## config.mk

```make
export PLATFORM = asap7
export DESIGN_NAME = alu_issue_stage
export DESIGN_NICKNAME = d
export VERILOG_FILES = /design/src/rtl/alu_issue_stage.sv
export SDC_FILE = /design/constraint.sdc
export NUM_CORES = 1
export LEC_CHECK = 0
export BUFFER_PORTS_ARGS = -buffer_cell BUFx2_ASAP7_75t_R
export CORE_UTILIZATION = 54
export CORNER = WC
export CTS_CLUSTER_SIZE = 40
export DETAILED_ROUTE_END_ITERATION = 7
export GPL_ROUTABILITY_DRIVEN = 0
export PLACE_DENSITY = 0.82
export SLEW_MARGIN = 20
export SYNTH_ARGS = -nofsm -noshare
export SYNTH_HDL_FRONTEND = slang
export SYNTH_SLANG_ARGS = --single-unit
```

## constraint.sdc

```tcl
# times in ps, capacitances in fF
create_clock -name clk -period 980 [get_ports clk]
set_clock_uncertainty 20 [all_clocks]
set_input_delay 98 -clock clk [delete_from_list [all_inputs] [get_ports clk]]
set_output_delay 98 -clock clk [all_outputs]
set_load 2 [all_outputs]
```

## src/rtl/alu_issue_stage.sv

```systemverilog
// ID/EX stage in front of the ALU: holds one decoded instruction, forwards operands
// from EX/MEM and MEM/WB, stalls on load-use hazards and supports flush.
module alu_issue_stage #(
    parameter int WORD_BITWIDTH    = 32,
    parameter int REG_NUM_BITWIDTH = 5
) (
    input  logic                        clk,
    input  logic                        reset,
    input  logic                        flush,
    input  logic                        in_valid,
    output logic                        in_ready,
    input  logic [3:0]                  in_operation,
    input  logic [REG_NUM_BITWIDTH-1:0] in_rs1,
    input  logic [REG_NUM_BITWIDTH-1:0] in_rs2,
    input  logic [REG_NUM_BITWIDTH-1:0] in_rd,
    input  logic [WORD_BITWIDTH-1:0]    in_rs1_data,
    input  logic [WORD_BITWIDTH-1:0]    in_rs2_data,
    input  logic [WORD_BITWIDTH-1:0]    in_imm,
    input  logic                        in_use_imm,
    input  logic                        in_reg_write,
    input  logic                        exmem_reg_write,
    input  logic                        exmem_is_load,
    input  logic [REG_NUM_BITWIDTH-1:0] exmem_rd,
    input  logic [WORD_BITWIDTH-1:0]    exmem_data,
    input  logic                        memwb_reg_write,
    input  logic [REG_NUM_BITWIDTH-1:0] memwb_rd,
    input  logic [WORD_BITWIDTH-1:0]    memwb_data,
    output logic                        out_valid,
    input  logic                        out_ready,
    output logic [3:0]                  operation,
    output logic [WORD_BITWIDTH-1:0]    addend1,
    output logic [WORD_BITWIDTH-1:0]    addend2,
    output logic [REG_NUM_BITWIDTH-1:0] out_rd,
    output logic                        out_reg_write
);
    // Handshake: a transfer occurs on a rising edge where valid && ready are both 1.
    // in_ready never depends on in_valid; out_valid never depends on out_ready.

    logic                        r_held_valid;
    logic [3:0]                  r_op;
    logic [REG_NUM_BITWIDTH-1:0] r_rs1;
    logic [REG_NUM_BITWIDTH-1:0] r_rs2;
    logic [REG_NUM_BITWIDTH-1:0] r_rd;
    logic [WORD_BITWIDTH-1:0]    r_rs1_data;
    logic [WORD_BITWIDTH-1:0]    r_rs2_data;
    logic [WORD_BITWIDTH-1:0]    r_imm;
    logic                        r_use_imm;
    logic                        r_reg_write;

    logic                        w_ex_hit1;
    logic                        w_ex_hit2;
    logic                        w_wb_hit1;
    logic                        w_wb_hit2;
    logic [WORD_BITWIDTH-1:0]    w_src1;
    logic [WORD_BITWIDTH-1:0]    w_src2;
    logic                        w_hazard;
    logic                        w_out_valid;
    logic                        w_fire;
    logic                        w_capture;

    // A load in EX/MEM has no data yet, so it never forwards; register 0 is never forwarded.
    assign w_ex_hit1 = exmem_reg_write && !exmem_is_load && (r_rs1 != '0) && (exmem_rd == r_rs1);
    assign w_ex_hit2 = exmem_reg_write && !exmem_is_load && (r_rs2 != '0) && (exmem_rd == r_rs2);
    assign w_wb_hit1 = memwb_reg_write && (r_rs1 != '0) && (memwb_rd == r_rs1);
    assign w_wb_hit2 = memwb_reg_write && (r_rs2 != '0) && (memwb_rd == r_rs2);

    assign w_src1 = w_ex_hit1 ? exmem_data :
                    w_wb_hit1 ? memwb_data : r_rs1_data;
    assign w_src2 = r_use_imm ? r_imm      :
                    w_ex_hit2 ? exmem_data :
                    w_wb_hit2 ? memwb_data : r_rs2_data;

    assign w_hazard = r_held_valid && exmem_reg_write && exmem_is_load && (exmem_rd != '0) &&
                      ((exmem_rd == r_rs1) || (!r_use_imm && (exmem_rd == r_rs2)));

    assign w_out_valid = r_held_valid && !w_hazard;
    assign w_fire      = w_out_valid && out_ready;
    assign in_ready    = !r_held_valid || w_fire;
    assign w_capture   = in_valid && in_ready;

    // Bubbles drive zeros so the ALU zero flag reads 1 when nothing is issued.
    assign out_valid     = w_out_valid;
    assign operation     = w_out_valid ? r_op   : 4'b0000;
    assign addend1       = w_out_valid ? w_src1 : '0;
    assign addend2       = w_out_valid ? w_src2 : '0;
    assign out_rd        = r_rd;
    assign out_reg_write = r_reg_write && w_out_valid;

    always_ff @(posedge clk) begin
        if (reset) begin
            r_held_valid <= 1'b0;
            r_op         <= 4'b0000;
            r_rs1        <= '0;
            r_rs2        <= '0;
            r_rd         <= '0;
            r_rs1_data   <= '0;
            r_rs2_data   <= '0;
            r_imm        <= '0;
            r_use_imm    <= 1'b0;
            r_reg_write  <= 1'b0;
        end else if (flush) begin
            r_held_valid <= 1'b0;
        end else if (w_capture) begin
            r_held_valid <= 1'b1;
            r_op         <= in_operation;
            r_rs1        <= in_rs1;
            r_rs2        <= in_rs2;
            r_rd         <= in_rd;
            r_rs1_data   <= in_rs1_data;
            r_rs2_data   <= in_rs2_data;
            r_imm        <= in_imm;
            r_use_imm    <= in_use_imm;
            r_reg_write  <= in_reg_write;
        end else if (w_fire) begin
            r_held_valid <= 1'b0;
        end
    end
endmodule

```

### After elaboration in Yosys (flattened, before gate mapping)

Index checks and enable logic that the tools add are counted.

* flip-flop bits (word level): 118
* output and inout port bits: 76
* logic and storage cells: 55
* input port bits: 199

* multiplexer cells: 10
* bitwise gates (word level): 1
* eq/ne operators: 4
* reduce and logical (&&, ||, !) cells: 30

Operators by type and width (number)
* $mux W32: 7
* $eq A5 B5 Y1: 4
* $logic_and A1 B1 Y1: 18
* $reduce_bool A5 Y1: 3
* $logic_not A1 Y1: 4
* $mux W4: 1
* $logic_or A1 B1 Y1: 2
* $mux W1: 2
* $reduce_and A2 Y1: 1
* $reduce_bool A2 Y1: 1
* $reduce_or A2 Y1: 1
* $not A1 Y1: 1

### Logic depth before layout (Yosys ltp)

Gate-level depths: netlist of run 1.

* word-level depth: 10
* mapped depth: 10
* gate-level depth less buffers: 6

### Worst setup path before layout of run 1

No wires, ideal clock.

* kind: register -> output
* start point: reg r_rs2[3]
* end point: out addend1[13]
* required time: 862.0 ps
* slack: 381.3 ps
* stages on the path, launching flop included: 11
* arrival time: 480.7 ps
* path through: DFFHQNx1 -> XNOR2x1 -> OR5x1 -> OAI22x1 -> AO21x1 -> BUFx6f -> INVx3 -> BUFx12f -> BUFx6f -> OA211x2 -> BUFx3

* cells in the longest elaborated chain, start to end: 7

Ends and longest elaborated chain
* start: declaration: RTL line 42 `logic [REG_NUM_BITWIDTH-1:0] r_rs2;`
* start signal: assignment: RTL line 107 `r_rs2 <= in_rs2;`
* $eq A5 B5 Y1: RTL line 74 `((exmem_rd == r_rs1) || (!r_use_imm && (exmem_rd == r_rs2)));`
* $logic_and A1 B1 Y1: RTL line 74
* $logic_or A1 B1 Y1: RTL line 74
* $logic_and A1 B1 Y1: RTL line 73 `assign w_hazard = r_held_valid && exmem_reg_write && exmem_is_load && (exmem_rd != '0) &&`
* $logic_not A1 Y1: RTL line 76 `assign w_out_valid = r_held_valid && !w_hazard;`
* $logic_and A1 B1 Y1: RTL line 76
* $mux W32: RTL line 84 `assign addend1 = w_out_valid ? w_src1 : '0;`
* end: declaration: RTL line 31 `output logic [WORD_BITWIDTH-1:0] addend1,`

No other way between the ends.

### Final worst setup path of run 1

* start point: reg r_rs2[2]
* end point: out addend2[21]

* cells in the longest elaborated chain, start to end: 7

Ends and longest elaborated chain
* $reduce_bool A5 Y1 / $eq A5 B5 Y1 (equally long branches): RTL line 63, 65, 74
* $logic_and A1 B1 Y1 (on tied branches): RTL line 65, 74
* $logic_and A1 B1 Y1 / $logic_or A1 B1 Y1 (equally long branches): RTL line 65, 74
* $mux W32 / $logic_and A1 B1 Y1 (equally long branches): RTL line 71, 73
* $mux W32 / $logic_not A1 Y1 (equally long branches): RTL line 70, 76
* $mux W32 / $logic_and A1 B1 Y1 (equally long branches): RTL line 69, 76
* $mux W32 (*): RTL line 85 `assign addend2 = w_out_valid ? w_src2 : '0;`
* end: declaration: RTL line 32 `output logic [WORD_BITWIDTH-1:0] addend2,`

Every way passes the cells marked *; elsewhere a longest branch is shown, timed or not.

==> flow_metrics.tcl, run 1 <==
set metrics [dict create \
    dp_cells 1148 \
    syn_nets 1114 \
    final_hold_viol_count 0 \
    power.share.clock_pct 43.6 \
    wl_m2_mm 1.16 \
    combPwrFrac_pct 20.8 \
    ios 275 \
    cts.reportedPaths.clkPinSlew_ps 23 \
    hold_class "primary input to register" \
    yosys_register_bits 118 \
    worstMarginPinSlew_ps 248 \
    cts-root-buf "BUFx4" \
    critPathTopFamily "compound AO/OA/AOI/OAI gates" \
    crit_arrival_ps 755 \
    avgSynthCellArea_sq_um 0.139 \
    pre_cts_ws_ps 228 \
    p_sw_uw 97.7 \
    yosysTopAreaCellShare_pct 31.9 \
    regArea_sq_um 34.4 \
    fin_ws_ps 107 \
    hold_slack_ps 12.0 \
    slowest_stage "NOR2x1" \
    async_flop_share_pct 0 \
    status "finished, final reports clean" \
    swShare_pct 26.9 \
    slew_headroom_pct 22.6 \
    grt_max_degree 76 \
    die_area_sq_um 302 \
    io_buffers 274 \
    pwr-share-seq_pct 35.6 \
    syn2layout_area_growth_pct 22.8 \
    period_share_pct 89.1 \
    wl_mm 3.43 \
    synth_most_common_cell "AOI211x1" \
    m4_length_um 477 \
    ir_drop_mv 1.39 \
    r2r-start "r_rs2[3]" \
    cts-htree-levels 4 \
    clock_latency_ps 125 \
    synth-main-ff-cell "DFFHQNx1" \
    firstDrtPassIters 4 \
    path_cells "OAI21x1, AO21x2, NOR2x1, BUFx2, OA21x2, OA211x2, BUFx2" \
    max_freq_mhz 1150 \
    r2r-end "r_rs1[4]" \
    m3WireLength_mm 1.62 \
    crit_top_cell "BUFx2" \
    post-cts-setup-buffers 0 \
    cp.required_ps 862 \
    yosys-top-cells-area "AOI211x1 32%, DFFHQNx1 27%, BUFx2 6.1%" \
    fin_nets 1380 \
    yosys.area.top_type "AOI211x1" \
    clock-sinks 118 \
    grt_pass1_vias 9747 \
    critPathCaptureType "primary output" \
    multiInputGateArea_sq_um 76.8 \
    r2r_cells 8 \
    track_usage_pct 13.4 \
    yosysWarnings 1 \
    ys_seq_area_share_pct 27.0 \
    critical_path_depth 7 \
    r2r_slack_ps 321 \
    rsz0062_at_grt "no" \
    hold_depth 2 \
    antenna_left 0 \
    post_drt_wl_per_cell_um 2.62 \
    synth_cell_types 28 \
    critical_path_class "register to primary output" \
    coreArea_sq_um 232 \
    dp_hpwl_mm 2.30 \
    grt-ovfl-total 0 \
    die_x_um 17.4 \
    antenna_cells 0 \
    grt_pass1_wl_mm 5.22 \
    initial_core_util_pct 55.0 \
    fill_cells 1084 \
    tritoncts "built" \
    numCtsBuffers 17 \
    drt_iter0_markers 269 \
    setup_viol 0 \
    post_route_cells_drive_above_1_share_pct 50.6 \
    p_leak_uw 1.93 \
    start_kind "register" \
    period_needed_ps 873 \
    maxCapViolations 0 \
    synthCells 915 \
    cp-startpoint "r_rs2[2]" \
    cpPeakStageDelay_ps 128 \
    critPathMaxFanout 33 \
    fin_cells 1306 \
    avgViaCountPerCell 7.95 \
    drcViolationCount 0 \
    clk_path_buf_depth 2 \
    setup.worst_path.end "addend2[21]" \
    placed_cell_area_sq_um 139 \
    placement_rows 56 \
    dieHeight_um 17.4 \
    synthesis.area_sq_um 128 \
    finalSetupTns_ps 0 \
    vias 10400 \
    internal-power_uw 264 \
    fin_area_sq_um 157 \
    yosys-top-cells-count "233 x AOI211x1, 118 x DFFHQNx1, 106 x BUFx2" \
    final_max_slew_viol_count 0 \
    powerDensity_nw_per_um2 2320 \
    worst-path-buf-inv 2 \
]
[logic make-up (layout without fill, tap and decap cells)]
family                    Yosys count  in the layout  share of synthesized area (%)
AOI/OAI and AO/OA                 436            436                           49.0
xor gates and xnor gates           18             18                           2.32
buffers and inverters             218            497                           12.9
DFF                               118            118                           27.0
and+or+nand+nor                   125            125                           8.84
[repair_timing]
| item | in CTS | in global routing |
|---|---|---|
| hold buffers | 118 | 0 |
| endpoints found under the hold margin | 117 | 0 |
| gates resized for setup | 0 | 0 |
[per-layer routing]
layer | share of wire, % | global-route usage, % | vias up
M2 | 34 | 30.2 | 5513
M5 | 5.0 | 4.36 | 0
M6 | 0 | 0 | 0
M1 | - | - | 3889
M3 | 47 | 25.7 | 815
M7 | 0 | 0 | -
M4 | 14 | 5.57 | 164
[power groups by stage]
stage,clock [uW],combinational [uW],sequential (uW)
3_3_place_gp,0,65.9,133
3_5_place_dp,0,66.6,133
2_1_floorplan,0,50.5,132
5_1_grt,163,78.9,130
6_report,158,75.6,129
4_1_cts,159,73.2,129
[cell usage in the layout (no fill, tap or decap)]
| master | n |
|---|---|
| BUFx4 | 1 |
| INVx6 | 1 |
| AO21x1 | 35 |
| BUFx5 | 5 |
| BUFx2 | 402 |
| OR5x1 | 4 |
| NAND3x1 | 1 |
| NOR3x1 | 1 |
| BUFx3 | 3 |
| OA211x2 | 64 |
| INVx3 | 2 |
| NOR2x1 | 8 |
| BUFx16f | 4 |
| AND5x1 | 3 |
| BUFx24 | 7 |
| OAI21x1 | 35 |
| XOR2x2 | 5 |
| CKINVDCx5p33 | 1 |
| AOI221x1 | 1 |
| INVx2 | 1 |
| INVx5 | 4 |
| AO21x2 | 3 |
| NAND2x1 | 36 |
| BUFx10 | 19 |
| OR3x1 | 67 |
| BUFx4f | 1 |
| AOI211x1 | 233 |
| AND3x1 | 1 |
| AND2x2 | 3 |
| XNOR2x2 | 8 |
| INVx1 | 41 |
| OR2x2 | 1 |
| OA21x2 | 64 |
| XNOR2x1 | 5 |
| BUFx12 | 1 |
| DFFHQNx1 | 118 |
| OAI22x1 | 1 |
| BUFx6f | 4 |
[state kept, by name, indices dropped and copies added (netlist names)]
signal        flops
out_rd            5
r_held_valid      1
r_imm            32
r_op              4
r_reg_write       1
r_rs1             5
r_rs1_data       32
r_rs2             5
r_rs2_data       32
r_use_imm         1
[through the flow]
| step | util, % | power (uW) |
|---|---|---|
| floorplan | - | 182 |
| global placement | 59.7 | 199 |
| finish | 67.6 | 363 |
| detailed placement | 59.8 | 199 |
| global route | 67.6 | 372 |
| CTS | 66.5 | 361 |
[cell type report]
cell class,count,area share [%]
multi-input cells,579,49.0
flip-flops and latches,118,22.0
repair buffers,422,21.3
clock buffers,25,3.80
well taps,112,2.08
inverters,43,1.23
clock inverters,7,0.586
[worst min path at each step]
stage / from / end / slack (ps)
6_report: reset / r_rs1[1] / 12
5_1_grt: reset / r_rs1_data[31] / 11
2_1_floorplan: out_rd[0] / out_rd[0] / 63
3_5_place_dp: r_rs2_data[18] / r_rs2_data[18] / 65
3_3_place_gp: r_rs2_data[29] / r_rs2_data[29] / 66
4_1_cts: reset / r_rs1[1] / 9
(Power assumes the default switching activity.)
==> inputs of run 2 (changes only) <==
--- a/config.mk
+++ b/config.mk
@@ -10,2 +10,3 @@
 export CORNER = WC
+export CTS_BUF_LIST = BUFx8_ASAP7_75t_R BUFx16f_ASAP7_75t_R
 export CTS_CLUSTER_SIZE = 40
--- a/constraint.sdc
+++ b/constraint.sdc
@@ -5,2 +5,2 @@
 set_output_delay 98 -clock clk [all_outputs]
-set_load 2 [all_outputs]
+set_load 0.5 [all_outputs]
==> run 2 against run 1 <==
Against the previous run:
- critical path depth is 1 higher
- sequential share of layout area grew 1.6 points
- combinational power fell by 13%
- first-iteration DRC count decreased by 3.3%
- via count decreased by 4.7%
- final area shrank 6.7%
- total power up 1.4%
- maximum frequency shrank 2.1%
- largest cell class unchanged
- largest power group unchanged
- highest routed layer unchanged
==> flow_metrics.tcl, run 2 (synthesized netlist as in run 1, its figures left out) <==
set metrics [dict create \
    status "finished, final reports clean" \
    slew_headroom_pct 22.0 \
    post_drt_wl_per_cell_um 2.82 \
    numCtsBuffers 17 \
    drt_iter0_markers 260 \
    wl_mm 3.32 \
    combPwrFrac_pct 17.9 \
    cts-htree-levels 4 \
    swShare_pct 26.7 \
    dieHeight_um 17.4 \
    worstMarginPinSlew_ps 250 \
    path_cells "XNOR2x1, OR5x1, OAI22x1, BUFx5, BUFx3, NAND2x1, AO21x1, BUFx2" \
    fin_nets 1252 \
    coreArea_sq_um 232 \
    grt-ovfl-total 0 \
    crit_arrival_ps 773 \
    period_needed_ps 891 \
    fin_area_sq_um 146 \
    ir_drop_mv 1.38 \
    setup_viol 0 \
    tritoncts "built" \
    reg_top3 "r_imm x32, r_rs1_data x32, r_rs2_data x32" \
    clk_path_buf_depth 2 \
    wl_m2_mm 1.15 \
    finalSetupTns_ps 0 \
    grt_pass1_wl_mm 5.03 \
    power_uw 369 \
    antenna_left 0 \
    post-route-util_pct 63.0 \
    cts.reportedPaths.clkPinSlew_ps 18 \
    die_area_sq_um 302 \
    slowest_stage "BUFx3" \
    grt_pass1_vias 9310 \
    rsz0062_at_grt "no" \
    powerDensity_nw_per_um2 2520 \
    worst-path-buf-inv 3 \
    placed_cell_area_sq_um 138 \
    critPathTopFamily "buffers and inverters" \
    start_kind "register" \
    avgViaCountPerCell 8.40 \
    power.share.clock_pct 46.8 \
    layout_commonest_cell "BUFx2" \
    fill_cells 1192 \
    post_route_cells_drive_above_1_share_pct 44.5 \
    clock_latency_ps 111 \
    hold_class "primary input to register" \
    firstDrtPassIters 4 \
    maxCapViolations 0 \
    internal-power_uw 268 \
    critPathMaxFanout 71 \
    cp.required_ps 862 \
    multiInputGateArea_sq_um 76.8 \
    cts-root-buf "BUFx8" \
    m4_length_um 454 \
    hold_slack_ps 4.40 \
    pwr-share-seq_pct 35.2 \
    cpPeakStageDelay_ps 159 \
    regArea_sq_um 34.4 \
    final_hold_viol_count 0 \
    dp_hpwl_mm 2.26 \
    track_usage_pct 13.0 \
    max_freq_mhz 1120 \
    vias 9891 \
    period_share_pct 90.9 \
    die_x_um 17.4 \
    drcViolationCount 0 \
    p_sw_uw 98.4 \
    initial_core_util_pct 55.0 \
    ios 275 \
    final_max_slew_viol_count 0 \
    post_cts_resized 0 \
    layout_common_cells "280 x BUFx2, 233 x AOI211x1, 118 x DFFHQNx1" \
    clock-sinks 118 \
    grt_max_degree 83 \
    placement_rows 56 \
    highest_layer "M5" \
    antenna_cells 0 \
    m3WireLength_mm 1.52 \
    critical_path_class "register to primary output" \
    post-cts-setup-buffers 0 \
    p_leak_uw 1.74 \
    syn2layout_area_growth_pct 14.5 \
    critPathCaptureType "primary output" \
    io_buffers 274 \
]
-- run 2: changes by cell type in the layout (fill, tap and decap cells not counted), moves of 2 or more --
cell	before	now
BUFx5	5	8
BUFx8	0	3
INVx3	2	5
BUFx16f	4	21
BUFx10	19	0
BUFx6f	4	1
BUFx2	402	280
BUFx24	7	0
INVx1	41	43
-- run 2: worst paths after layout --
kind | from | endpoint | slack [ps] | cells past startpoint
worst max-delay path | r_rs2[3] | in_ready | 89 | 8
worst min register to register | r_rs2_data[16] | r_rs2_data[16] | 66 | 1
worst max register to register | r_rs2[3] | r_rs1_data[26] | 229 | 7
worst min-delay path | in_rd[2] | out_rd[2] | 4 | 3
-- run 2: cell type report --
class | instances | share of cell area [%]
sequential | 118 | 23.5
tap | 112 | 2.23
timing repair buffer | 294 | 15.3
clock inverter | 10 | 0.509
multi-input combinational | 579 | 52.5
inverter | 43 | 1.32
clock buffer | 22 | 4.53
-- run 2: tightest hold or removal path, delay by kind of cell --
kind / cells / cell delay, ps
AOI/OAI and AO/OA: 2 / 32
buffers and inverters: 1 / 24
-- run 2: through the flow --
stage,std cells,setup WS (ps)
floorplan,915,385
global placement,1143,184
detailed placement,1143,180
CTS,1175,79.8
global route,1178,58.3
finish,1178,88.9
-- run 2: power by group through the flow --
stage / sequential (uW) / combinational (uW) / clock (uW)
6_report: 130 / 66.1 / 173
4_1_cts: 130 / 65.4 / 173
5_1_grt: 130 / 69.2 / 178
2_1_floorplan: 132 / 49.4 / 0
3_5_place_dp: 133 / 65.1 / 0
3_3_place_gp: 133 / 64.8 / 0
-- run 2: timing repair --
action / 4_1_cts / 5_1_grt
endpoints found under the hold margin: 0 / 12
hold buffers: 0 / 1
setup endpoints to repair: 0 / 0
-- run 2: routing by layer --
layer / vias up / track usage, %
M1: 3634 / -
M2: 5289 / 29.5
M3: 792 / 24.0
M4: 176 / 5.49
M5: 0 / 5.18
M6: 0 / 0
M7: - / 0
==> inputs of run 3 (changes only) <==
Settings changed: CORE_UTILIZATION 54 to 45, PLACE_DENSITY 0.82 to 0.71.
==> run 3 against run 2 <==
Against the previous run:
- first-iteration DRC count is 38% lower
- combinational power is 2% higher
- total power is 0.86% lower
==> flow_metrics.tcl, run 3 (synthesized netlist as in run 1, its figures left out) <==
set metrics [dict create \
    firstDrtPassIters 4 \
    final_hold_viol_count 0 \
    wl_mm 3.38 \
    hold_class "primary input to register" \
    grt-ovfl-total 0 \
    setup_viol 0 \
    vias 9796 \
    post-cts-setup-buffers 0 \
    clock_latency_ps 112 \
    critPathMaxFanout 65 \
    dieHeight_um 18.8 \
    io_buffers 274 \
    layout_common_cells "282 x BUFx2, 233 x AOI211x1, 118 x DFFHQNx1" \
    maxCapViolations 0 \
    syn2layout_area_growth_pct 15.5 \
    antenna_cells 0 \
    ios 275 \
    clk_path_buf_depth 2 \
    critPathCaptureType "primary output" \
    track_usage_pct 11.4 \
    critical_path_class "register to primary output" \
    drcViolationCount 0 \
    layout_commonest_cell "BUFx2" \
    clock-sinks 118 \
    r2r_cells 9 \
    finalSetupTns_ps 0 \
    cts-root-buf "BUFx8" \
    multiInputGateArea_sq_um 76.8 \
    placement_rows 62 \
    hold_depth 3 \
    cts-htree-levels 4 \
    rsz0062_at_grt "no" \
    avgViaCountPerCell 8.18 \
    period_needed_ps 860 \
    fill_cells 1441 \
    reg_top3 "r_imm x32, r_rs1_data x32, r_rs2_data x32" \
    tritoncts "built" \
    powerDensity_nw_per_um2 2480 \
    post_route_cells_drive_above_1_share_pct 44.9 \
    slowest_stage "OA211x2" \
    critical_path_depth 7 \
    die_x_um 18.8 \
    coreArea_sq_um 281 \
    drt_iter0_markers 162 \
    critPathTopFamily "compound AO/OA/AOI/OAI gates" \
    status "finished, final reports clean" \
    post-route-util_pct 52.4 \
    cpPeakStageDelay_ps 110 \
    grt_max_degree 76 \
    max_freq_mhz 1160 \
    slew_headroom_pct 15.2 \
    grt_pass1_vias 9057 \
    p_leak_uw 1.78 \
    antenna_left 0 \
    regArea_sq_um 34.4 \
    fin_nets 1259 \
    post_drt_wl_per_cell_um 2.82 \
    start_kind "register" \
    numCtsBuffers 17 \
    grt_pass1_wl_mm 5.15 \
    period_share_pct 87.8 \
    worst-path-buf-inv 2 \
    die_area_sq_um 355 \
    worstMarginPinSlew_ps 271 \
    path_cells "XNOR2x1, OR5x1, OAI22x1, AO21x1, INVx3, OA211x2, BUFx2" \
    cts.reportedPaths.clkPinSlew_ps 19 \
    ir_drop_mv 1.32 \
    cp.required_ps 862 \
    crit_arrival_ps 742 \
    dp_hpwl_mm 2.41 \
    initial_core_util_pct 45.4 \
    final_max_slew_viol_count 0 \
]
## run 3: changes by cell type in the layout (fill, tap and decap cells not counted), moves of 2 or more
cell	before	now
BUFx3	3	1
BUFx4f	0	2
INVx5	3	1
BUFx2	280	282
INVx3	5	7
BUFx10	0	3
BUFx6f	1	4
## run 3: metal layers
layer	global-route usage (%)	up-vias	wire, um
M7	0	-	0
M6	0	0	0
M5	4.26	0	172
M4	4.83	168	400
M3	20.8	715	1550
M2	26.2	5264	1260
M1	-	3649	-
## run 3: what timing repair did
item	4_1_cts	5_1_grt
hold buffers	0	1
hold endpoints to repair	0	1
resized for setup	0	0
## run 3: final cells by class
| class | instances | share of cell area (%) |
|---|---|---|
| Tap cell | 124 | 2.45 |
| Clock inverter | 11 | 0.554 |
| Sequential cell | 118 | 23.3 |
| Timing Repair Buffer | 301 | 16.0 |
| Multi-Input combinational cell | 579 | 52.1 |
| Clock buffer | 21 | 4.27 |
| Inverter | 43 | 1.31 |
## run 3: stage by stage
| step | std cells | instance area (sq um) | setup slack [ps] | power, uW | hold WS [ps] |
|---|---|---|---|---|---|
| floorplan | 915 | 128 | 385 | 181 | 62.7 |
| global placement | 1156 | 139 | 207 | 198 | 65.5 |
| detailed placement | 1158 | 139 | 193 | 198 | 65.0 |
| CTS | 1190 | 146 | 128 | 365 | 0.491 |
| global route | 1197 | 147 | 99.6 | 375 | 0.0511 |
| finish | 1197 | 147 | 120 | 366 | 2.76 |
## run 3: power by group
group / leakage, uW / internal [uW] / switching (uW)
clock network: 0.149 / 111 / 57.3
registers: 0.325 / 123 / 6.70
logic: 1.31 / 31.3 / 35.0
## run 3: path summary, 6_finish.rpt
path | endpoint | from | slack [ps]
worst min register to register | r_rs2_data[22] | r_rs2_data[22] | 65
worst max register to register | r_op[3] | r_rs2[3] | 240
worst min-delay path | r_op[1] | in_operation[1] | 3
worst max-delay path | addend1[20] | r_rs2[3] | 120
## run 3: worst register-to-register path, stage delays in order, from the launching register on
cell	delay [ps]
DFFHQNx1	104
XNOR2x1	45
OR5x1	91
OAI22x1	32
BUFx3	120
BUFx5	106
BUFx16f	50
BUFx16f	56
AOI211x1	49
AOI211x1	33
